This design was run with modified .lib files in place of the original ASAP7 PDK's. Gate delays, capacitances and power were changed (see the excerpt below), so these are not the results of the original ASAP7. The PDK's .lef, .gds and wire RC files are unchanged.

### src/rtl/tsmp_pkg.sv
// Shared TSMP definitions: frame type codes, field byte offsets and the
// command-parser state encoding.
package tsmp_pkg;

  localparam logic [7:0] TSMP_TYPE_READ   = 8'h00;
  localparam logic [7:0] TSMP_TYPE_WRITE  = 8'h01;
  localparam logic [7:0] TSMP_TYPE_CONFIG = 8'h16;
  localparam logic [7:0] TSMP_TYPE_NONE   = 8'hff;

  localparam int unsigned HEAD_LEN    = 14;
  localparam int unsigned TYPE_OFF    = HEAD_LEN;
  localparam int unsigned ADDR_OFF    = HEAD_LEN + 1;
  localparam int unsigned ADDR_BYTES  = 4;
  localparam int unsigned WDATA_OFF   = ADDR_OFF + ADDR_BYTES;
  localparam int unsigned WDATA_BYTES = 4;

  // Shortest legal frames: the tail byte may itself carry the last field byte
  localparam int unsigned READ_MIN_TAIL  = ADDR_OFF + ADDR_BYTES - 1;
  localparam int unsigned WRITE_MIN_TAIL = WDATA_OFF + WDATA_BYTES - 1;

  localparam int unsigned IDX_WIDTH = 5;

  typedef enum logic [2:0] {
    ST_IDLE,
    ST_HEAD,
    ST_FIELD,
    ST_ISSUE,
    ST_DROP
  } state_t;

endpackage

### src/rtl/tsmp_cmd_parser_if.sv
// Byte-stream input and register-request output of the TSMP command parser.
interface tsmp_cmd_parser_if #(
  parameter int unsigned DATA_WIDTH  = 9,
  parameter int unsigned ADDR_WIDTH  = 32,
  parameter int unsigned WDATA_WIDTH = 32
);
  logic [DATA_WIDTH-1:0]  iv_data;
  logic                   i_data_wr;
  logic                   o_rd_req;
  logic                   o_wr_req;
  logic [ADDR_WIDTH-1:0]  ov_addr;
  logic [WDATA_WIDTH-1:0] ov_wdata;
  logic                   i_ack;

  modport master (
    output iv_data, i_data_wr, i_ack,
    input  o_rd_req, o_wr_req, ov_addr, ov_wdata
  );

  modport slave (
    input  iv_data, i_data_wr, i_ack,
    output o_rd_req, o_wr_req, ov_addr, ov_wdata
  );
endinterface

### src/rtl/sat_counter.sv
// Counter that increments on a pulse and holds at all-ones instead of wrapping.
module sat_counter #(
  parameter int unsigned WIDTH = 16
) (
  input  logic             i_clk,
  input  logic             i_rst,
  input  logic             i_inc,
  output logic [WIDTH-1:0] ov_cnt
);
  logic [WIDTH-1:0] r_cnt;

  always_ff @(posedge i_clk or posedge i_rst) begin
    if (i_rst) begin
      r_cnt <= '0;
    end else if (i_inc && (r_cnt != '1)) begin
      r_cnt <= r_cnt + WIDTH'(1);
    end
  end

  assign ov_cnt = r_cnt;
endmodule

### src/rtl/tsmp_cmd_parser.sv
// Parses TSMP read/write frames from the PLC-side byte stream and issues one
// register request per valid frame; frames arriving while busy are dropped.
module tsmp_cmd_parser
  import tsmp_pkg::*;
#(
  parameter int unsigned DATA_WIDTH  = 9,
  parameter int unsigned ADDR_WIDTH  = 32,
  parameter int unsigned WDATA_WIDTH = 32,
  parameter int unsigned CNT_WIDTH   = 16
) (
  input  logic                 i_clk,
  input  logic                 i_rst,
  tsmp_cmd_parser_if.slave     bus,
  output logic [CNT_WIDTH-1:0] ov_err_cnt,
  output logic [CNT_WIDTH-1:0] ov_drop_cnt
);
  state_t                 r_state;
  logic [IDX_WIDTH-1:0]   r_k;
  logic [7:0]             r_type;
  logic [ADDR_WIDTH-1:0]  r_addr;
  logic [WDATA_WIDTH-1:0] r_wdata;
  logic                   r_rd_req;
  logic                   r_wr_req;
  logic                   r_drop_open;

  logic       w_acc, w_flag, w_in_frame, w_tail;
  logic       w_in_type, w_in_addr, w_in_wdata;
  logic       w_rd_ok, w_wr_ok, w_err_inc;
  logic       w_drop_head, w_drop_close, w_drop_open_nxt;
  logic [7:0] w_byte;

  assign w_acc      = bus.i_data_wr;
  assign w_flag     = bus.iv_data[DATA_WIDTH-1];
  assign w_byte     = bus.iv_data[7:0];
  assign w_in_frame = (r_state == ST_HEAD) || (r_state == ST_FIELD);
  assign w_tail     = w_in_frame && w_acc && w_flag;

  assign w_in_type  = (r_k == IDX_WIDTH'(TYPE_OFF));
  assign w_in_addr  = (r_k >= IDX_WIDTH'(ADDR_OFF)) && (r_k < IDX_WIDTH'(ADDR_OFF + ADDR_BYTES));
  assign w_in_wdata = (r_k >= IDX_WIDTH'(WDATA_OFF)) && (r_k < IDX_WIDTH'(WDATA_OFF + WDATA_BYTES));

  assign w_rd_ok   = (r_type == TSMP_TYPE_READ)  && (r_k >= IDX_WIDTH'(READ_MIN_TAIL));
  assign w_wr_ok   = (r_type == TSMP_TYPE_WRITE) && (r_k >= IDX_WIDTH'(WRITE_MIN_TAIL));
  assign w_err_inc = w_tail && !(w_rd_ok || w_wr_ok);

  // While busy, flagged bytes alternate between opening and closing a drop
  assign w_drop_head     = (r_state == ST_ISSUE) && w_acc && w_flag && !r_drop_open;
  assign w_drop_close    = (r_state == ST_ISSUE) && w_acc && w_flag &&  r_drop_open;
  assign w_drop_open_nxt = w_drop_head || (r_drop_open && !w_drop_close);

  always_ff @(posedge i_clk or posedge i_rst) begin
    if (i_rst) begin
      r_state     <= ST_IDLE;
      r_k         <= '0;
      r_type      <= TSMP_TYPE_NONE;
      r_addr      <= '0;
      r_wdata     <= '0;
      r_rd_req    <= 1'b0;
      r_wr_req    <= 1'b0;
      r_drop_open <= 1'b0;
    end else begin
      case (r_state)
        ST_IDLE: begin
          if (w_acc && w_flag) begin
            r_state <= ST_HEAD;
            r_k     <= IDX_WIDTH'(1);
            r_type  <= TSMP_TYPE_NONE;
            r_addr  <= '0;
            r_wdata <= '0;
          end
        end
        ST_HEAD, ST_FIELD: begin
          if (w_acc) begin
            if (w_in_type)  r_type  <= w_byte;
            if (w_in_addr)  r_addr  <= {r_addr[ADDR_WIDTH-9:0], w_byte};
            if (w_in_wdata) r_wdata <= {r_wdata[WDATA_WIDTH-9:0], w_byte};
            if (r_k != '1)  r_k     <= r_k + IDX_WIDTH'(1);
            if (w_flag) begin
              if (w_rd_ok || w_wr_ok) begin
                r_state     <= ST_ISSUE;
                r_rd_req    <= w_rd_ok;
                r_wr_req    <= w_wr_ok;
                r_drop_open <= 1'b0;
                // Reads carry no data even if pad bytes landed in the data slot
                if (w_rd_ok) r_wdata <= '0;
              end else begin
                r_state <= ST_IDLE;
              end
            end else if (r_k >= IDX_WIDTH'(HEAD_LEN - 1)) begin
              r_state <= ST_FIELD;
            end
          end
        end
        ST_ISSUE: begin
          r_drop_open <= w_drop_open_nxt;
          if (bus.i_ack) begin
            r_rd_req <= 1'b0;
            r_wr_req <= 1'b0;
            r_state  <= w_drop_open_nxt ? ST_DROP : ST_IDLE;
          end
        end
        ST_DROP: begin
          if (w_acc && w_flag) begin
            r_state     <= ST_IDLE;
            r_drop_open <= 1'b0;
          end
        end
        default: r_state <= ST_IDLE;
      endcase
    end
  end

  assign bus.o_rd_req = r_rd_req;
  assign bus.o_wr_req = r_wr_req;
  assign bus.ov_addr  = r_addr;
  assign bus.ov_wdata = r_wdata;

  sat_counter #(.WIDTH(CNT_WIDTH)) u_err_cnt (
    .i_clk  (i_clk),
    .i_rst  (i_rst),
    .i_inc  (w_err_inc),
    .ov_cnt (ov_err_cnt)
  );

  sat_counter #(.WIDTH(CNT_WIDTH)) u_drop_cnt (
    .i_clk  (i_clk),
    .i_rst  (i_rst),
    .i_inc  (w_drop_head),
    .ov_cnt (ov_drop_cnt)
  );
endmodule

### src/flat_wrapper.sv
// flat-port wrapper written by rule: the top's interface ports become plain ports
module tsmp_cmd_parser_flat import tsmp_pkg::*;
#(
  parameter int unsigned DATA_WIDTH  = 9,
  parameter int unsigned ADDR_WIDTH  = 32,
  parameter int unsigned WDATA_WIDTH = 32,
  parameter int unsigned CNT_WIDTH   = 16
)
  (i_clk, i_rst, ov_err_cnt, ov_drop_cnt, bus_iv_data, bus_i_data_wr, bus_i_ack, bus_o_rd_req, bus_o_wr_req, bus_ov_addr, bus_ov_wdata);
  tsmp_cmd_parser_if #(.DATA_WIDTH(DATA_WIDTH), .ADDR_WIDTH(ADDR_WIDTH), .WDATA_WIDTH(WDATA_WIDTH)) bus_i ();
  input  logic i_clk;
  input  logic i_rst;
  output logic [CNT_WIDTH-1:0] ov_err_cnt;
  output logic [CNT_WIDTH-1:0] ov_drop_cnt;
  input wire logic [$bits(bus_i.iv_data)-1:0] bus_iv_data;
  input wire logic [$bits(bus_i.i_data_wr)-1:0] bus_i_data_wr;
  input wire logic [$bits(bus_i.i_ack)-1:0] bus_i_ack;
  output wire logic [$bits(bus_i.o_rd_req)-1:0] bus_o_rd_req;
  output wire logic [$bits(bus_i.o_wr_req)-1:0] bus_o_wr_req;
  output wire logic [$bits(bus_i.ov_addr)-1:0] bus_ov_addr;
  output wire logic [$bits(bus_i.ov_wdata)-1:0] bus_ov_wdata;
  assign bus_i.iv_data = bus_iv_data;
  assign bus_i.i_data_wr = bus_i_data_wr;
  assign bus_i.i_ack = bus_i_ack;
  assign bus_o_rd_req = bus_i.o_rd_req;
  assign bus_o_wr_req = bus_i.o_wr_req;
  assign bus_ov_addr = bus_i.ov_addr;
  assign bus_ov_wdata = bus_i.ov_wdata;
  tsmp_cmd_parser #(.DATA_WIDTH(DATA_WIDTH), .ADDR_WIDTH(ADDR_WIDTH), .WDATA_WIDTH(WDATA_WIDTH), .CNT_WIDTH(CNT_WIDTH)) u_core (.i_clk(i_clk), .i_rst(i_rst), .bus(bus_i), .ov_err_cnt(ov_err_cnt), .ov_drop_cnt(ov_drop_cnt));
endmodule
### config.mk
export PLATFORM = asap7
export DESIGN_NAME = tsmp_cmd_parser_flat
export DESIGN_NICKNAME = d
export VERILOG_FILES = /design/src/rtl/tsmp_pkg.sv /design/src/rtl/tsmp_cmd_parser_if.sv /design/src/rtl/sat_counter.sv /design/src/rtl/tsmp_cmd_parser.sv /design/src/flat_wrapper.sv
export SDC_FILE = /design/constraint.sdc
export NUM_CORES = 1
export LEC_CHECK = 0
export BC_NLDM_LIB_FILES = /design/modified/asap7sc7p5t_AO_RVT_FF_nldm_211120.lib /design/modified/asap7sc7p5t_INVBUF_RVT_FF_nldm_220122.lib /design/modified/asap7sc7p5t_OA_RVT_FF_nldm_211120.lib /design/modified/asap7sc7p5t_SIMPLE_RVT_FF_nldm_211120.lib /design/modified/asap7sc7p5t_SEQ_RVT_FF_nldm_220123.lib
export BUFFER_PORTS_ARGS = -buffer_cell BUFx4_ASAP7_75t_R
export CORE_ASPECT_RATIO = 1.1
export CORE_MARGIN = 0.5
export CORE_UTILIZATION = 58
export CORNER = BC
export DETAILED_ROUTE_END_ITERATION = 12
export PLACE_DENSITY = 0.83
export SLEW_MARGIN = 10
export SYNTH_ARGS = -nofsm -noshare
export SYNTH_HDL_FRONTEND = slang
export SYNTH_HIERARCHICAL = 1
export SYNTH_MINIMUM_KEEP_SIZE = 0
export SYNTH_SLANG_ARGS = --single-unit
### constraint.sdc
# times in ps, capacitances in fF
create_clock -name i_clk -period 530 [get_ports i_clk]
set_input_delay 79.5 -clock i_clk [delete_from_list [all_inputs] [get_ports i_clk]]
set_output_delay 79.5 -clock i_clk [all_outputs]
set_load 2 [all_outputs]
### asap7_excerpts/config.mk
# Excerpt of asap7/config.mk
# The design's config.mk overrides what is set with ?=.
export DONT_USE_CELLS          = *x1p*_ASAP7* *xp*_ASAP7*
export DONT_USE_CELLS          += SDF* ICG*
export MIN_ROUTING_LAYER       ?= M2
export MIN_CLK_ROUTING_LAYER   ?= M4
export MAX_ROUTING_LAYER       ?= M7
### asap7_excerpts/tech.lef
# Excerpt of asap7/lef/asap7_tech_1x_201209.lef
LAYER M2
  TYPE ROUTING ;
  DIRECTION HORIZONTAL ;
  WIDTH 0.018 ;
  PITCH 0.045 0.036 ;
END M2
LAYER M3
  TYPE ROUTING ;
  DIRECTION VERTICAL ;
  PITCH 0.036 ;
  WIDTH 0.018 ;
END M3
LAYER M4
  TYPE ROUTING ;
  DIRECTION HORIZONTAL ;
  PITCH 0.048 ;
  WIDTH 0.024 ;
END M4
LAYER M5
  TYPE ROUTING ;
  DIRECTION VERTICAL ;
  PITCH 0.048 ;
  WIDTH 0.024 ;
END M5
LAYER M6
  TYPE ROUTING ;
  DIRECTION HORIZONTAL ;
  PITCH 0.064 ;
  WIDTH 0.032 ;
END M6
LAYER M7
  TYPE ROUTING ;
  DIRECTION VERTICAL ;
  PITCH 0.064 ;
  WIDTH 0.032 ;
  TYPE ROUTING ;
  DIRECTION VERTICAL ;
END M7
# Excerpt of asap7/lef/asap7sc7p5t_28_R_1x_220121a.lef
SITE asap7sc7p5t
  CLASS CORE ;
  SIZE 0.054 BY 0.270 ;
END asap7sc7p5t
### asap7_excerpts/setRC.tcl
# Excerpt of asap7/setRC.tcl
# kohm/um and fF/um, for estimates until the routed wires are extracted.
set_layer_rc -layer M2 -resistance 4.62311E-02 -capacitance 1.84542E-01
set_layer_rc -layer M3 -resistance 3.63251E-02 -capacitance 1.53955E-01
set_layer_rc -layer M4 -resistance 2.03083E-02 -capacitance 1.89434E-01
set_layer_rc -layer M5 -resistance 1.93005E-02 -capacitance 1.71593E-01
set_layer_rc -layer M6 -resistance 1.18619E-02 -capacitance 1.76146E-01
set_layer_rc -layer M7 -resistance 1.25311E-02 -capacitance 1.47030E-01
set_wire_rc -signal -resistance 3.23151E-02 -capacitance 1.73323E-01
set_wire_rc -clock -resistance 5.13971E-02 -capacitance 1.44549E-01
### asap7_excerpts/modified/cells.lib
/* modified .lib: these are not the original PDK's values */
/* Excerpt of the modified library that the flow read. Cells: for some kinds of gate, the type with
   the most instances after synthesis of run 1. It also covers part of the worst setup path after
   layout of run 1. Some of that path's arcs have their delay table, with only the index points near
   the path's slews and loads. The other tables are samples, cut to their first index points. Units
   and nominal conditions, the same in each file, are given once. Other cells, attributes and tables
   are omitted. */
/* /design/modified/asap7sc7p5t_AO_RVT_FF_nldm_211120.lib (modified) */
library (asap7sc7p5t_AO_RVT_FF_nldm_211120) {
  delay_model : table_lookup;
  capacitive_load_unit (1,ff);
  leakage_power_unit : "1pW";
  time_unit : "1ps";
  voltage_unit : "1V";
  input_threshold_pct_fall : 50;
  input_threshold_pct_rise : 50;
  nom_voltage : 0.77;
  output_threshold_pct_fall : 50;
  output_threshold_pct_rise : 50;
  slew_lower_threshold_pct_fall : 10;
  slew_lower_threshold_pct_rise : 10;
  slew_upper_threshold_pct_fall : 90;
  slew_upper_threshold_pct_rise : 90;
  lu_table_template (delay_template_7x7_x1) {
    variable_1 : input_net_transition;
    variable_2 : total_output_net_capacitance;
  }
  cell (AO21x1_ASAP7_75t_R) {
    area : 0.08748;
    leakage_power () {
      value : 59.871;
    }
    pin (Y) {
      direction : output;
      function : "(A1 * A2) + (B)";
      timing () {
        related_pin : "A1";
        timing_sense : positive_unate;
        timing_type : combinational;
        cell_rise (delay_template_7x7_x1) {
          index_1 ("5, 10");
          index_2 ("0.72, 1.44, 2.88");
          values ( \
            "19.0735, 22.5922, 28.8946", \
            "20.4316, 23.956, 30.2501" \
          );
        }
      }
    }
    pin (A1) {
      direction : input;
      capacitance : 0.582808;
    }
    pin (A2) {
      direction : input;
      capacitance : 0.596123;
    }
    pin (B) {
      direction : input;
      capacitance : 0.596395;
    }
  }
}
/* /design/modified/asap7sc7p5t_INVBUF_RVT_FF_nldm_220122.lib (modified) */
library (asap7sc7p5t_INVBUF_RVT_FF_nldm_211120) {
  lu_table_template (delay_template_7x7_x1) {
    variable_1 : input_net_transition;
    variable_2 : total_output_net_capacitance;
  }
  power_lut_template (power_template_7x7_x1) {
    variable_1 : input_transition_time;
    variable_2 : total_output_net_capacitance;
  }
  cell (BUFx2_ASAP7_75t_R) {
    area : 0.0729;
    leakage_power () {
      value : 94.8067;
    }
    pin (Y) {
      direction : output;
      function : "A";
    }
    pin (A) {
      direction : input;
      capacitance : 0.755925;
    }
  }
  cell (BUFx3_ASAP7_75t_R) {
    area : 0.08748;
    pin (Y) {
      direction : output;
      function : "A";
      timing () {
        related_pin : "A";
        timing_sense : positive_unate;
        timing_type : combinational;
        cell_fall (delay_template_7x7_x1) {
          index_1 ("20, 40, 80");
          index_2 ("5.76, 11.52");
          values ( \
            "34.9734, 42.9139", \
            "42.9472, 51.0439", \
            "54.1118, 62.3984" \
          );
        }
      }
    }
    pin (A) {
      direction : input;
      capacitance : 0.908502;
    }
  }
  cell (INVx1_ASAP7_75t_R) {
    area : 0.04374;
    leakage_power () {
      value : 41.4226;
    }
    pin (Y) {
      direction : output;
      function : "!A";
      timing () {
        related_pin : "A";
        timing_sense : negative_unate;
        timing_type : combinational;
        cell_fall (delay_template_7x7_x1) {
          index_1 ("40, 80");
          index_2 ("2.88, 5.76, 11.52");
          values ( \
            "22.2462, 32.4274, 48.6792", \
            "28.585, 42.396, 63.1116" \
          );
        }
      }
      internal_power () {
        related_pin : "A";
        rise_power (power_template_7x7_x1) {
          index_1 ("5, 10, 20");
          index_2 ("0.72, 1.44, 2.88");
          values ( \
            "0.106158, 0.109332, 0.111938", \
            "0.102211, 0.104122, 0.106056", \
            "0.10359, 0.104336, 0.104959" \
          );
        }
      }
    }
    pin (A) {
      direction : input;
      capacitance : 0.909342;
    }
  }
}
/* /design/modified/asap7sc7p5t_OA_RVT_FF_nldm_211120.lib (modified) */
library (asap7sc7p5t_OA_RVT_FF_nldm_211120) {
  lu_table_template (delay_template_7x7_x1) {
    variable_1 : input_net_transition;
    variable_2 : total_output_net_capacitance;
  }
  power_lut_template (power_template_7x7_x1) {
    variable_1 : input_transition_time;
    variable_2 : total_output_net_capacitance;
  }
  cell (OA211x2_ASAP7_75t_R) {
    area : 0.11664;
    leakage_power () {
      value : 147.226;
    }
    pin (Y) {
      direction : output;
      function : "(A1 * B * C) + (A2 * B * C)";
      timing () {
        related_pin : "A1";
        timing_sense : positive_unate;
        timing_type : combinational;
        cell_rise (delay_template_7x7_x1) {
          index_1 ("5, 10, 20");
          index_2 ("1.44, 2.88");
          values ( \
            "18.7782, 21.5762", \
            "20.1553, 22.8605", \
            "22.8067, 25.5775" \
          );
        }
      }
      internal_power () {
        related_pin : "C";
        when : "(!A1 * A2 * B)";
        rise_power (power_template_7x7_x1) {
          index_1 ("5, 10");
          index_2 ("1.44, 2.88");
          values ( \
            "0.183822, 0.188627", \
            "0.182117, 0.18676" \
          );
        }
      }
    }
    pin (A1) {
      direction : input;
      capacitance : 0.735986;
    }
    pin (A2) {
      direction : input;
      capacitance : 0.77577;
    }
    pin (B) {
      direction : input;
      capacitance : 0.594343;
    }
    pin (C) {
      direction : input;
      capacitance : 0.608275;
    }
  }
}
/* /design/modified/asap7sc7p5t_SIMPLE_RVT_FF_nldm_211120.lib (modified) */
library (asap7sc7p5t_SIMPLE_RVT_FF_nldm_250407) {
  lu_table_template (delay_template_7x7) {
    variable_1 : input_net_transition;
    variable_2 : total_output_net_capacitance;
  }
  cell (AND2x2_ASAP7_75t_R) {
    area : 0.08748;
    cell_leakage_power : 85.9061;
    leakage_power () {
      value : 85.9061;
    }
    pin (Y) {
      direction : output;
      function : "(A * B)";
    }
    pin (A) {
      direction : input;
      capacitance : 0.723875;
    }
    pin (B) {
      direction : input;
      capacitance : 0.738574;
    }
  }
  cell (AND4x1_ASAP7_75t_R) {
    area : 0.10206;
    pin (Y) {
      direction : output;
      function : "(A * B * C * D)";
      timing () {
        related_pin : "D";
        timing_sense : positive_unate;
        timing_type : combinational;
        cell_rise (delay_template_7x7) {
          index_1 ("20, 40");
          index_2 ("2.88, 5.76, 11.52");
          values ( \
            "45.4142, 57.7653, 80.597", \
            "47.7472, 60.2221, 83.1372" \
          );
        }
      }
    }
    pin (A) {
      direction : input;
      capacitance : 0.841715;
    }
    pin (B) {
      direction : input;
      capacitance : 0.78574;
    }
    pin (C) {
      direction : input;
      capacitance : 0.783502;
    }
    pin (D) {
      direction : input;
      capacitance : 0.806472;
    }
  }
  cell (NAND2x1_ASAP7_75t_R) {
    area : 0.08748;
    cell_leakage_power : 70.8321;
    leakage_power () {
      value : 70.8321;
    }
    pin (Y) {
      direction : output;
      function : "(!A) + (!B)";
      timing () {
        related_pin : "A";
        timing_sense : negative_unate;
        timing_type : combinational;
        cell_rise (delay_template_7x7) {
          index_1 ("5, 10");
          index_2 ("0.72, 1.44, 2.88");
          values ( \
            "7.67739, 9.65963, 13.5128", \
            "9.30004, 11.2941, 15.1735" \
          );
        }
      }
    }
    pin (A) {
      direction : input;
      capacitance : 1.17609;
    }
    pin (B) {
      direction : input;
      capacitance : 1.1778;
    }
  }
  cell (NOR2x1_ASAP7_75t_R) {
    area : 0.08748;
    cell_leakage_power : 45.4142;
    leakage_power () {
      value : 45.4142;
    }
    pin (Y) {
      direction : output;
      function : "(!A * !B)";
      timing () {
        related_pin : "B";
        timing_sense : negative_unate;
        timing_type : combinational;
        cell_rise (delay_template_7x7) {
          index_1 ("20, 40");
          index_2 ("1.44, 2.88");
          values ( \
            "17.0206, 23.4068", \
            "21.6013, 29.9401" \
          );
        }
      }
    }
    pin (A) {
      direction : input;
      capacitance : 1.23107;
    }
    pin (B) {
      direction : input;
      capacitance : 1.24773;
    }
  }
  cell (OR3x1_ASAP7_75t_R) {
    area : 0.08748;
    cell_leakage_power : 69.1664;
    leakage_power () {
      value : 69.1664;
    }
    pin (Y) {
      direction : output;
      function : "(A) + (B) + (C)";
      timing () {
        related_pin : "B";
        timing_sense : positive_unate;
        timing_type : combinational;
        cell_fall (delay_template_7x7) {
          index_1 ("40, 80, 160");
          index_2 ("2.88, 5.76");
          values ( \
            "48.5528, 59.6223", \
            "56.9059, 68.1189", \
            "70.5488, 82.0442" \
          );
        }
      }
    }
    pin (A) {
      direction : input;
      capacitance : 0.941321;
    }
    pin (B) {
      direction : input;
      capacitance : 0.882989;
    }
    pin (C) {
      direction : input;
      capacitance : 0.930626;
    }
  }
  cell (TIEHIx1_ASAP7_75t_R) {
    area : 0.04374;
    cell_leakage_power : 0.570798;
    leakage_power () {
      value : 0.570798;
    }
    pin (H) {
      direction : output;
      function : "1";
    }
  }
  cell (XNOR2x1_ASAP7_75t_R) {
    area : 0.17496;
    pin (Y) {
      direction : output;
      function : "(A * B) + (!A * !B)";
      timing () {
        related_pin : "B";
        timing_sense : non_unate;
        timing_type : combinational;
        cell_rise (delay_template_7x7) {
          index_1 ("10, 20, 40, 80");
          index_2 ("0.72, 1.44");
          values ( \
            "14.0899, 17.2141", \
            "16.982, 20.6289", \
            "21.2983, 25.6668", \
            "27.6448, 33.0733" \
          );
        }
      }
    }
    pin (A) {
      direction : input;
      capacitance : 2.30327;
    }
    pin (B) {
      direction : input;
      capacitance : 2.32796;
    }
  }
  cell (XNOR2x2_ASAP7_75t_R) {
    area : 0.16038;
    cell_leakage_power : 169.802;
    leakage_power () {
      value : 169.802;
    }
    pin (Y) {
      direction : output;
      function : "(A * B) + (!A * !B)";
    }
    pin (A) {
      direction : input;
      capacitance : 1.48267;
    }
    pin (B) {
      direction : input;
      capacitance : 1.38965;
    }
  }
}
/* /design/modified/asap7sc7p5t_SEQ_RVT_FF_nldm_220123.lib (modified) */
library (asap7sc7p5t_SEQ_RVT_FF_nldm_220123) {
  lu_table_template (delay_template_7x7) {
    variable_1 : input_net_transition;
    variable_2 : total_output_net_capacitance;
  }
  power_lut_template (passive_power_template_7x1) {
    variable_1 : input_transition_time;
  }
  cell (DFFASRHQNx1_ASAP7_75t_R) {
    area : 0.37908;
    leakage_power () {
      value : 135.376;
    }
    pin (QN) {
      direction : output;
      function : "IQN";
      timing () {
        related_pin : "CLK";
        timing_sense : non_unate;
        timing_type : rising_edge;
        cell_fall (delay_template_7x7) {
          index_1 ("5, 10, 20, 40");
          index_2 ("1.44, 2.88");
          values ( \
            "62.6831, 72.4727", \
            "65.0657, 74.8565", \
            "69.3995, 79.2036", \
            "75.8271, 85.6169" \
          );
        }
      }
    }
    pin (CLK) {
      direction : input;
      capacitance : 0.588688;
      internal_power () {
        when : "(!D * !RESETN * !SETN * !QN)";
        rise_power (passive_power_template_7x1) {
          index_1 ("5, 10");
          values ( \
            "0.270945, 0.267025" \
          );
        }
      }
    }
    pin (D) {
      direction : input;
      capacitance : 0.729412;
    }
    pin (RESETN) {
      direction : input;
      capacitance : 0.939404;
    }
    pin (SETN) {
      direction : input;
      capacitance : 1.36242;
    }
    ff (IQN,IQNN) {
      clear : "!SETN";
      clocked_on : "CLK";
      next_state : "!D";
      preset : "!RESETN";
    }
  }
}
Results with the modified .lib:
The excerpt's cells in the synthesized netlist of run 1
{"cell": "INVx1", "count": 123, "area_um2": 5.380}
{"cell": "DFFASRHQNx1", "count": 115, "area_um2": 43.594}
{"cell": "NAND2x1", "count": 52, "area_um2": 4.549}
{"cell": "OA211x2", "count": 40, "area_um2": 4.666}
{"cell": "OR3x1", "count": 18, "area_um2": 1.575}
{"cell": "XNOR2x2", "count": 17, "area_um2": 2.726}
{"cell": "NOR2x1", "count": 16, "area_um2": 1.400}
{"cell": "BUFx2", "count": 16, "area_um2": 1.166}
{"cell": "AND2x2", "count": 14, "area_um2": 1.225}
{"cell": "AO21x1", "count": 13, "area_um2": 1.137}
{"cell": "XNOR2x1", "count": 10, "area_um2": 1.750}
{"cell": "BUFx3", "count": 9, "area_um2": 0.787}
{"cell": "AND4x1", "count": 3, "area_um2": 0.306}
{"cell": "TIEHIx1", "count": 3, "area_um2": 0.131}
{"cell": "types not in the excerpt (24)", "count": 148, "area_um2": 17.860}
{"cell": "all cells", "count": 597, "area_um2": 88.253}

Cell delays on the worst setup path of the routed design of run 1
Loads are pin plus wire capacitance. Wire resistance can move a delay away from a plain table lookup.
{"block": "layout_path_start", "kind": "register to register", "launch_clk_at_ps": 116.7}
{"cell": "DFFASRHQNx1", "pins": "CLK->QN", "edges": "rise->fall", "input_wire_delay_ps": 0.0, "in_slew_ps": 19.8, "load_fF": 2.54, "cell_delay_ps": 76.7, "t_out_ps": 193.4}
{"cell": "BUFx3", "pins": "A->Y", "edges": "fall->fall", "input_wire_delay_ps": 0.1, "in_slew_ps": 39.3, "load_fF": 10.01, "cell_delay_ps": 47.7, "t_out_ps": 241.3}
{"cell": "NOR2x1", "pins": "B->Y", "edges": "fall->rise", "input_wire_delay_ps": 1.8, "in_slew_ps": 36.5, "load_fF": 1.69, "cell_delay_ps": 22.1, "t_out_ps": 265.2}
{"cell": "AND2x2", "pins": "B->Y", "edges": "rise->rise", "input_wire_delay_ps": 0.2, "in_slew_ps": 28.8, "load_fF": 3.63, "cell_delay_ps": 35.0, "t_out_ps": 300.4}
{"cell": "AND4x1", "pins": "D->Y", "edges": "rise->rise", "input_wire_delay_ps": 0.3, "in_slew_ps": 24.5, "load_fF": 5.92, "cell_delay_ps": 58.6, "t_out_ps": 359.3}
{"cell": "INVx1", "pins": "A->Y", "edges": "rise->fall", "input_wire_delay_ps": 0.8, "in_slew_ps": 61.7, "load_fF": 5.18, "cell_delay_ps": 35.0, "t_out_ps": 395.1}
{"cell": "OR3x1", "pins": "B->Y", "edges": "fall->fall", "input_wire_delay_ps": 0.6, "in_slew_ps": 47.8, "load_fF": 3.05, "cell_delay_ps": 50.8, "t_out_ps": 446.5}
{"cell": "OR5x1", "pins": "D->Y", "edges": "fall->fall", "input_wire_delay_ps": 0.1, "in_slew_ps": 31.3, "load_fF": 2.52, "cell_delay_ps": 62.0, "t_out_ps": 508.7}
{"cell": "XNOR2x1", "pins": "B->Y", "edges": "fall->rise", "input_wire_delay_ps": 0.2, "in_slew_ps": 32.0, "load_fF": 0.90, "cell_delay_ps": 20.6, "t_out_ps": 529.5}
{"block": "layout_capture", "arrival_time_ps": 529.6, "required_ps": 624.8, "slack_ps": 95.2}

Results with the modified .lib:
==> impl_metrics.py, run 1 <==
metrics = {
    "sta": {
        "finalCritPeriodShare": 0.820,
        "max_freq_mhz": 2300,
        "hold_violations": 0,
        "timing.setup.tns_ps": 0,
        "setup_viol": 0,
        "relSlewSlack": 0.184,
        "drv_slew": 0,
        "fin_crit_ps": 435,
        "tightest_slew_ps": 261,
        "clock_skew_ps": 6.34,
        "rsz0062_at_grt": "no",
        "setup_slack_ps": 95.2,
    },
    "cts": {
        "cts.sinks": 115,
        "tritoncts": "built",
        "clk_pin_slew_ps": 20,
        "clk_path_buf_depth": 2,
        "cts_buffers": 17,
        "cts_root_buffer": "BUFx4",
        "clkLatencyLatePin_ps": 118,
        "htreeDepth": 4,
        "cts_resized": 0,
    },
    "floorplan": {
        "die_w_um": 12.8,
        "rows": 47,
        "start_util": 0.593,
        "die_y_um": 13.9,
        "dieArea_um2": 178,
        "core_um2": 149,
        "io_pins": 111,
    },
    "yosys": {
        "netlist_instances": 597,
        "synth-seq-area-share": 0.494,
        "synth_area_leader_cell": "DFFASRHQNx1",
        "synth_common_cells": "INVx1, DFFASRHQNx1, NAND2x1",
        "synth_ff_type": "DFFASRHQNx1",
        "synth_area_um2": 88.3,
        "yosys_register_bits": 115,
        "synth.most_common_cell": "INVx1",
        "avgSynthCellArea_um2": 0.148,
        "synth_top_area_share": 0.494,
        "ys_top_cells_by_area": "DFFASRHQNx1, INVx1, OAI22x1",
        "synthArstFlopShare": 1.00,
        "ys_warn_count": 35,
        "ys_types": 38,
    },
    "place": {
        "dp_hpwl_um": 1200,
        "gp_congestion": 0.553,
        "port-buffer-count": 110,
        "post-place-ws_ps": 103,
    },
    "finish": {
        "diodes": 0,
        "finalNetCount": 838,
        "area_delta_synth_final_pct": 25.5,
        "fill_cells": 754,
        "drive_above_1_share": 0.345,
    },
    "setup_path": {
        "cp_slowest_cell": "DFFASRHQNx1",
        "critPathCapture": "u_core/u_drop_cnt/ov_cnt[14]$_DFFE_PP0P_",
        "max_stage_delay_ps": 77,
        "ff2ff_setup_slack_ps": 95,
        "critPathRequiredTime_ps": 625,
        "rr_worst_depth": 8,
        "crit_family": "simple AND/OR/NAND/NOR gates",
        "cp_cell_sequence": "BUFx3 -> NOR2x1 -> AND2x2 -> AND4x1 -> INVx1 -> OR3x1 -> OR5x1 -> XNOR2x1",
        "start_kind": "flip-flop",
        "critPathMaxFanout": 10,
        "critPathKind": "flip-flop to flip-flop",
        "critPathLaunch": "u_core/r_state[0]$_DFFE_PP0P_",
        "rr_startpoint": "u_core/r_state[0]$_DFFE_PP0P_",
        "endpoint_kind": "flip-flop",
        "reg2reg_to": "u_core/u_drop_cnt/ov_cnt[14]$_DFFE_PP0P_",
        "cp.depth": 8,
        "worst-path-buf-inv": 2,
        "arrival_ps": 530,
    },
    "route": {
        "ant_nets": 0,
        "drt_iter0_drc": 205,
        "drtPass1Iterations": 4,
        "wirelength_um": 1620,
        "drc": 0,
        "drt-vias-per-instance": 6.63,
        "wl_per_cell_um": 1.73,
        "route.vias.total": 6181,
    },
    "flow_run": {
        "max_cap_viol_count": 0,
    },
    "global_routing": {
        "track_usage": 0.117,
        "first_global_vias": 5749,
        "gr-total-overflow": 0,
        "grt_max_degree": 52,
        "grt_pass1_wl_um": 2700,
    },
    "run_status": {
        "status": "finished clean",
    },
    "power_and_ir_drop": {
        "p_per_area_nw_per_um2": 10100,
        "ir_drop_mv": 2.97,
        "p_leak_nw": 60.7,
    },
    "min_path": {
        "hp-class": "input port to flip-flop",
    },
}
[registers in the layout (all words and copies together) (netlist names)]
name,cells
u_core/bus.ov_addr,32
u_core/bus.o_rd_req,1
u_core/r_k,5
u_core/bus.o_wr_req,1
u_core/r_type,8
u_core/u_err_cnt/ov_cnt,16
u_core/u_drop_cnt/ov_cnt,16
u_core/bus.ov_wdata,32
u_core/r_state,3
u_core/r_drop_open,1
[stage by stage]
stage	hold slack (ps)	instance area (µm²)	instances	total power [W]	util
CTS	7.47	111	932	0.00112	0.745
global placement	60.5	105	891	0.000815	0.709
finish	11.0	111	932	0.00112	0.745
detailed placement	60.9	105	891	0.000825	0.709
floorplan	59.0	93.2	709	0.000729	-
global route	6.52	111	932	0.00116	0.745
[layout by cell type, fill, tap and decap left out, drive strengths merged]
master and n:
NAND2 52, OR2 16, AO21 13, AOI211 1, AO32 2, OAI22 32
OA21 17, OA211 40, OR3 28, DFFASRHQN 115, AND4 3, OAI21 8
AND2 15, AO221 1, INV 133, AND5 1, OR5 12, XOR2 1
OR4 17, XNOR2 27, OA31 1, NOR2 18, AOI21 4, AND3 11
NOR3 6, BUF 149, TIEHI 115
[kinds of logic (layout without fill, tap and decap cells)]
logic type	after synthesis	in the layout	synth area share
AO/OA/AOI/OAI	119	119	0.163
XOR/XNOR	28	28	0.0525
buffers and inverters	153	282	0.0914
flip-flops	115	115	0.494
other	3	115	0.00149
AND/OR/NAND/NOR	179	179	0.198
[how the worst min path moves through the flow]
stage,start,cells after the start,slack [ps],to
after global routing,bus_iv_data[7],4,7,u_core/bus.ov_addr[7]$_DFFE_PP0P_
after global placement,u_core/bus.ov_addr[28]$_DFFE_PP0P_,1,61,u_core/bus.ov_addr[28]$_DFFE_PP0P_
after detailed placement,u_core/bus.ov_addr[31]$_DFFE_PP0P_,1,61,u_core/bus.ov_addr[31]$_DFFE_PP0P_
final,bus_iv_data[0],4,11,u_core/bus.ov_addr[0]$_DFFE_PP0P_
after floorplan,u_core/bus.ov_addr[24]$_DFFE_PP0P_,1,59,u_core/bus.ov_addr[24]$_DFFE_PP0P_
after CTS,bus_iv_data[7],4,7,u_core/bus.ov_addr[7]$_DFFE_PP0P_
[timing repair]
| action | in CTS | in global routing |
|---|---|---|
| endpoints found under the hold margin | 55 | 0 |
| hold buffers | 9 | 0 |
| setup buffers | 0 | 0 |
[area by class of cell]
| class | instances | area, µm² | area share |
|---|---|---|---|
| flip-flops and latches | 115 | 43.6 | 0.394 |
| multi-input cells | 326 | 36.6 | 0.330 |
| repair buffers | 127 | 12.7 | 0.115 |
| inverters | 123 | 5.41 | 0.0488 |
| tie cells | 115 | 5.03 | 0.0454 |
| clock buffers | 22 | 4.04 | 0.0365 |
| well taps | 94 | 2.74 | 0.0247 |
| clock inverters | 10 | 0.656 | 0.00592 |
[per-layer routing]
| layer | wire length (µm) | GRT usage | vias to the layer above |
|---|---|---|---|
| M1 | - | - | 2297 |
| M2 | 539 | 0.258 | 3393 |
| M3 | 875 | 0.244 | 419 |
| M4 | 154 | 0.0381 | 72 |
| M5 | 47 | 0.0369 | 0 |
| M6 | 0 | 0 | 0 |
| M7 | 0 | 0 | - |
[where the power goes]
group	internal [W]	total (W)	switching [W]
clock network	0.000134	0.000295	0.000161
logic	0.000168	0.000463	0.000295
registers	0.000276	0.000359	0.0000826
[tightest hold or removal path, delay by kind of cell]
family	cells	cell delay, ps
buffers and inverters	3	62
AOI/OAI and AO/OA	1	7
No activity file was read; power rests on OpenSTA's default activity.
==> run 2: changes to the inputs <==
CORE_UTILIZATION = 52   (was 58)
PLACE_DENSITY = 0.78   (was 0.83)
clock period = 360 ps   (was 530 ps; I/O delays follow)
Results with the modified .lib:
==> run 2 against run 1 <==
Against the previous run: the run now ends with negative setup slack unresolved; fmax rose by 16%; cell area rose by 5.0%; non-clock buffer count rose by 48.
==> impl_metrics.py, run 2 (synthesis results as in run 1) <==
metrics = {
    "finish": {
        "layout_commonest_cell": "INVx1",
        "fin_cells": 985,
        "drive_above_1_share": 0.388,
        "post-route-util": 0.697,
        "finalNetCount": 886,
        "diodes": 0,
        "area_delta_synth_final_pct": 31.8,
        "multiInputGateArea_um2": 37.0,
        "fill_cells": 835,
        "regArea_um2": 43.6,
        "mostFrequentLayoutCells": "INVx1, DFFASRHQNx1, TIEHIx1, BUFx4, NAND2x1",
    },
    "cts": {
        "cts.sinks": 115,
        "tritoncts": "built",
        "clk_pin_slew_ps": 20,
        "htreeDepth": 4,
        "cts_buffers": 17,
        "cts_root_buffer": "BUFx4",
        "clk_path_buf_depth": 2,
        "clkLatencyLatePin_ps": 119,
    },
    "global_routing": {
        "track_usage": 0.110,
        "first_global_vias": 5964,
        "grt_pass1_wl_um": 2820,
        "gr-total-overflow": 0,
        "grt_max_degree": 37,
    },
    "setup_path": {
        "max_stage_delay_ps": 84,
        "cp_cell_sequence": "XOR2x2 -> AND2x4 -> BUFx3 -> OA31x2 -> OR5x2 -> BUFx6f -> OA211x2",
        "critPathMaxFanout": 11,
        "arrival_ps": 484,
        "cp_slowest_cell": "DFFASRHQNx1",
        "rr_worst_depth": 7,
        "start_kind": "flip-flop",
        "cp.depth": 7,
        "endpoint_kind": "flip-flop",
        "worst-path-buf-inv": 2,
        "crit_family": "simple AND/OR/NAND/NOR gates",
        "critPathKind": "flip-flop to flip-flop",
        "critPathRequiredTime_ps": 470,
    },
    "floorplan": {
        "io_pins": 111,
        "start_util": 0.529,
        "die_y_um": 14.7,
        "die_w_um": 13.4,
        "rows": 50,
        "dieArea_um2": 197,
        "core_um2": 167,
    },
    "sta": {
        "max_freq_mhz": 2680,
        "finalCritPeriodShare": 1.04,
        "relSlewSlack": 0.417,
        "hold_violations": 0,
        "rsz0062_at_grt": "yes",
        "tightest_slew_ps": 187,
        "setup_viol": 37,
        "timing.hold.ws_ps": 10.3,
        "drv_slew": 0,
        "clock_skew_ps": 7.10,
        "fin_crit_ps": 374,
        "setup_slack_ps": -13.8,
    },
    "run_status": {
        "violations": "negative setup slack",
        "status": "complete, but fails checks",
    },
    "route": {
        "drt-vias-per-instance": 6.45,
        "wirelength_um": 1720,
        "drc": 0,
        "drtPass1Iterations": 4,
        "route.vias.total": 6356,
        "wl_per_cell_um": 1.75,
        "ant_nets": 0,
        "drt_iter0_drc": 172,
    },
    "power_and_ir_drop": {
        "p_per_area_nw_per_um2": 14700,
        "p_leak_nw": 67.9,
        "ir_drop_mv": 4.94,
    },
    "place": {
        "dp.cells": 924,
        "port-buffer-count": 110,
        "post-place-ws_ps": -13.5,
        "dp_hpwl_um": 1280,
        "gp_congestion": 0.569,
    },
    "flow_run": {
        "max_cap_viol_count": 0,
    },
    "min_path": {
        "holdPathStages": 5,
        "hp-class": "input port to flip-flop",
    },
}
-- run 2: cell count changes in the layout (fill, tap and decap cells not counted), moves of 2 or more --
cell,previous run,this run
BUFx6f,2,17
NOR2x2,2,5
INVx1,122,120
BUFx2,11,21
BUFx3,6,29
INVx3,4,7
NOR2x1,16,13
OR2x6,2,4
INVx2,6,4
-- run 2: area by class of cell --
type | instances | share of cell area
sequential | 115 | 0.375
clock inverter | 9 | 0.00539
tie | 115 | 0.0432
timing repair buffer | 175 | 0.152
multi-input combinational | 326 | 0.318
clock buffer | 22 | 0.0347
tap | 100 | 0.0251
inverter | 123 | 0.0469
-- run 2: repair_timing --
item / in CTS / in global routing
hold endpoints to repair: 84 / 0
pin swaps: 3 / 6
hold buffers: 19 / 0
endpoints found under the setup margin: 44 / 47
gates resized for setup: 6 / 6
cloned: 1 / 1
setup buffers: 3 / 6
-- run 2: where the power goes --
part	switching [W]	leakage, nW	internal (W)
clock	0.000238	4.61	0.000197
sequential	0.000123	8.71	0.000406
combinational	0.000462	54.6	0.000282
total	0.000823	67.9	0.000886
-- run 2: through the flow --
stage / TNS [ps] / cell area, µm² / total power, W
global placement: -15.9 / 109 / 0.00124
CTS: -354 / 115 / 0.00169
finish: -392 / 116 / 0.00171
global route: -594 / 116 / 0.00177
detailed placement: -194 / 109 / 0.00125
floorplan: -493 / 93.5 / 0.00108
-- run 2: layer usage --
layer  GRT usage  wire length [µm]  vias to the layer above
M4        0.0369               141                       52
M6             0                 0                        0
M1             -                 -                     2389
M5        0.0276                41                        0
M3         0.233               926                      385
M7             0                 0                        -
M2         0.243               610                     3530
-- run 2: path summary, 6_finish.rpt --
kind	from	to	slack [ps]
setup / recovery	u_core/r_state[1]$_DFFE_PP0P_	u_core/bus.ov_wdata[19]$_DFFE_PP0P_	-14
hold / removal	bus_iv_data[2]	u_core/bus.ov_addr[2]$_DFFE_PP0P_	10
setup reg to reg	u_core/r_state[1]$_DFFE_PP0P_	u_core/bus.ov_wdata[19]$_DFFE_PP0P_	-14
hold reg to reg	u_core/bus.ov_addr[26]$_DFFE_PP0P_	u_core/bus.ov_addr[26]$_DFFE_PP0P_	61
max in group asynchronous	i_rst	u_core/r_k[3]$_DFFE_PP0P_	195
min in group asynchronous	i_rst	u_core/u_drop_cnt/ov_cnt[2]$_DFFE_PP0P_	18
-- run 2: worst reg2reg max path, stage delays in order (launching register included) --
cell and delay [ps]:
DFFASRHQNx1 84, XOR2x2 53, AND2x4 27, BUFx3 35, OA31x2 25, OR5x2 70
BUFx6f 41, OA211x2 33
==> run 3: changes to the inputs <==
TNS_END_PERCENT = 10   (was unset)
Results with the modified .lib:
==> run 3 against run 2 <==
Against the previous run: the run still ends with negative setup slack unresolved; power rose by 0.41%; clock power is 4% higher; sequential power is 0.8% lower; largest power group unchanged; flip-flop and latch count unchanged; die area unchanged; wire length shrank 0.17%; critical path depth unchanged.
==> impl_metrics.py, run 3 (synthesis results as in run 1) <==
metrics = {
    "cts": {
        "cts.sinks": 115,
        "clkLatencyLatePin_ps": 118,
        "htreeDepth": 4,
        "cts_buffers": 17,
        "cts_root_buffer": "BUFx4",
        "tritoncts": "built",
        "clk_pin_slew_ps": 20,
        "clk_path_buf_depth": 2,
    },
    "route": {
        "drtPass1Iterations": 5,
        "wl_per_cell_um": 1.75,
        "drt-vias-per-instance": 6.57,
        "ant_nets": 0,
        "drt_iter0_drc": 221,
        "wl_m3_um": 937,
        "wl_m4_um": 157,
        "wirelength_um": 1720,
        "drc": 0,
        "route.vias.total": 6443,
        "wl_m2_um": 573,
    },
    "sta": {
        "setup_viol": 36,
        "finalCritPeriodShare": 1.03,
        "hold_violations": 0,
        "clock_skew_ps": 6.52,
        "setup_slack_ps": -10.4,
        "rsz0062_at_grt": "yes",
        "tightest_slew_ps": 212,
        "relSlewSlack": 0.336,
        "max_freq_mhz": 2700,
        "timing.hold.ws_ps": 11.2,
        "fin_crit_ps": 370,
        "drv_slew": 0,
    },
    "finish": {
        "finalNetCount": 880,
        "multiInputGateArea_um2": 36.7,
        "diodes": 0,
        "area_delta_synth_final_pct": 31.0,
        "regArea_um2": 43.6,
        "post-route-util": 0.693,
        "fin_cells": 980,
        "drive_above_1_share": 0.380,
        "layout_commonest_cell": "INVx1",
        "mostFrequentLayoutCells": "INVx1, DFFASRHQNx1, TIEHIx1, BUFx4, NAND2x1",
        "fill_cells": 877,
    },
    "setup_path": {
        "start_kind": "flip-flop",
        "endpoint_kind": "flip-flop",
        "critPathMaxFanout": 7,
        "critPathRequiredTime_ps": 471,
        "critPathKind": "flip-flop to flip-flop",
        "arrival_ps": 481,
    },
    "floorplan": {
        "rows": 50,
        "die_y_um": 14.7,
        "io_pins": 111,
        "core_um2": 167,
        "die_w_um": 13.4,
        "start_util": 0.529,
        "dieArea_um2": 197,
    },
    "min_path": {
        "hp-class": "input port to flip-flop",
    },
    "place": {
        "gp_congestion": 0.587,
        "dp_hpwl_um": 1240,
        "dp.cells": 925,
        "post-place-ws_ps": -7.74,
        "port-buffer-count": 110,
    },
    "power_and_ir_drop": {
        "ir_drop_mv": 4.61,
        "p_per_area_nw_per_um2": 14800,
        "p_leak_nw": 66.8,
    },
    "run_status": {
        "violations": "negative setup slack",
        "status": "complete, but fails checks",
    },
    "global_routing": {
        "grt_max_degree": 50,
        "track_usage": 0.109,
        "first_global_vias": 6100,
        "gr-total-overflow": 0,
        "grt_pass1_wl_um": 2770,
    },
    "flow_run": {
        "max_cap_viol_count": 0,
    },
}
## run 3: changes by cell type in the layout (fill, tap and decap cells not counted), moves of 2 or more
cell    change
NOR2x2      -2
BUFx3       -3
NOR2x1      +2
BUFx6f      -4
BUFx8       +2
OR2x6       -2
## run 3: layout make-up
cell class,count,area share
clock buffers,24,0.0379
clock inverters,8,0.00492
inverters,123,0.0472
multi-input cells,326,0.317
flip-flops and latches,115,0.377
well taps,100,0.0252
tie cells,115,0.0435
repair buffers,169,0.147
## run 3: final timing paths
path / from / to / slack (ps) / cells past startpoint
max in group asynchronous: i_rst / u_core/bus.ov_addr[9]$_DFFE_PP0P_ / 203 / 5
worst min register to register: u_core/bus.ov_addr[28]$_DFFE_PP0P_ / u_core/bus.ov_addr[28]$_DFFE_PP0P_ / 61 / 1
worst max register to register: u_core/r_state[1]$_DFFE_PP0P_ / u_core/bus.ov_wdata[28]$_DFFE_PP0P_ / -10 / 7
worst max-delay path: u_core/r_state[1]$_DFFE_PP0P_ / u_core/bus.ov_wdata[28]$_DFFE_PP0P_ / -10 / 7
worst min-delay path: bus_iv_data[8] / u_core/r_state[1]$_DFFE_PP0P_ / 11 / 4
min in group asynchronous: i_rst / u_core/r_state[1]$_DFFE_PP0P_ / 12 / 4
## run 3: layer usage
metal | global-route usage | share of wire
M7 | 0 | 0
M6 | 0 | 0
M5 | 0.0319 | 0.028
M4 | 0.0326 | 0.091
M3 | 0.232 | 0.55
M2 | 0.235 | 0.33
## run 3: what timing repair did
item | 4_1_cts | 5_1_grt
hold buffers | 19 | 0
gates cloned | 0 | 3
gates resized for setup | 1 | 15
endpoints found under the hold margin | 97 | 0
setup endpoints to repair | 33 | 53
pin swaps | 4 | 39
setup buffers | 1 | 0
## run 3: worst max-delay path: stages, from the launching register on
cell and delay, ps:
DFFASRHQNx1 83, XOR2x2 53, AND2x4 27, BUFx6f 26, OA31x2 20, OR5x2 79, BUFx6f 42, OA211x2 29
## run 3: per-stage QoR
stage	instance area (µm²)	power, W	setup TNS (ps)
finish	116	0.00172	-289
global route	116	0.00177	-460
CTS	115	0.00170	-101
detailed placement	109	0.00125	-16.7
global placement	109	0.00123	-6.05
floorplan	93.3	0.00108	-1055
## run 3: report_power, final
group / total (W) / internal (W) / switching [W]
registers: 0.000525 / 0.000406 / 0.000119
clock network: 0.000452 / 0.000211 / 0.000240
logic: 0.000739 / 0.000278 / 0.000461
total: 0.00172 / 0.000896 / 0.000820
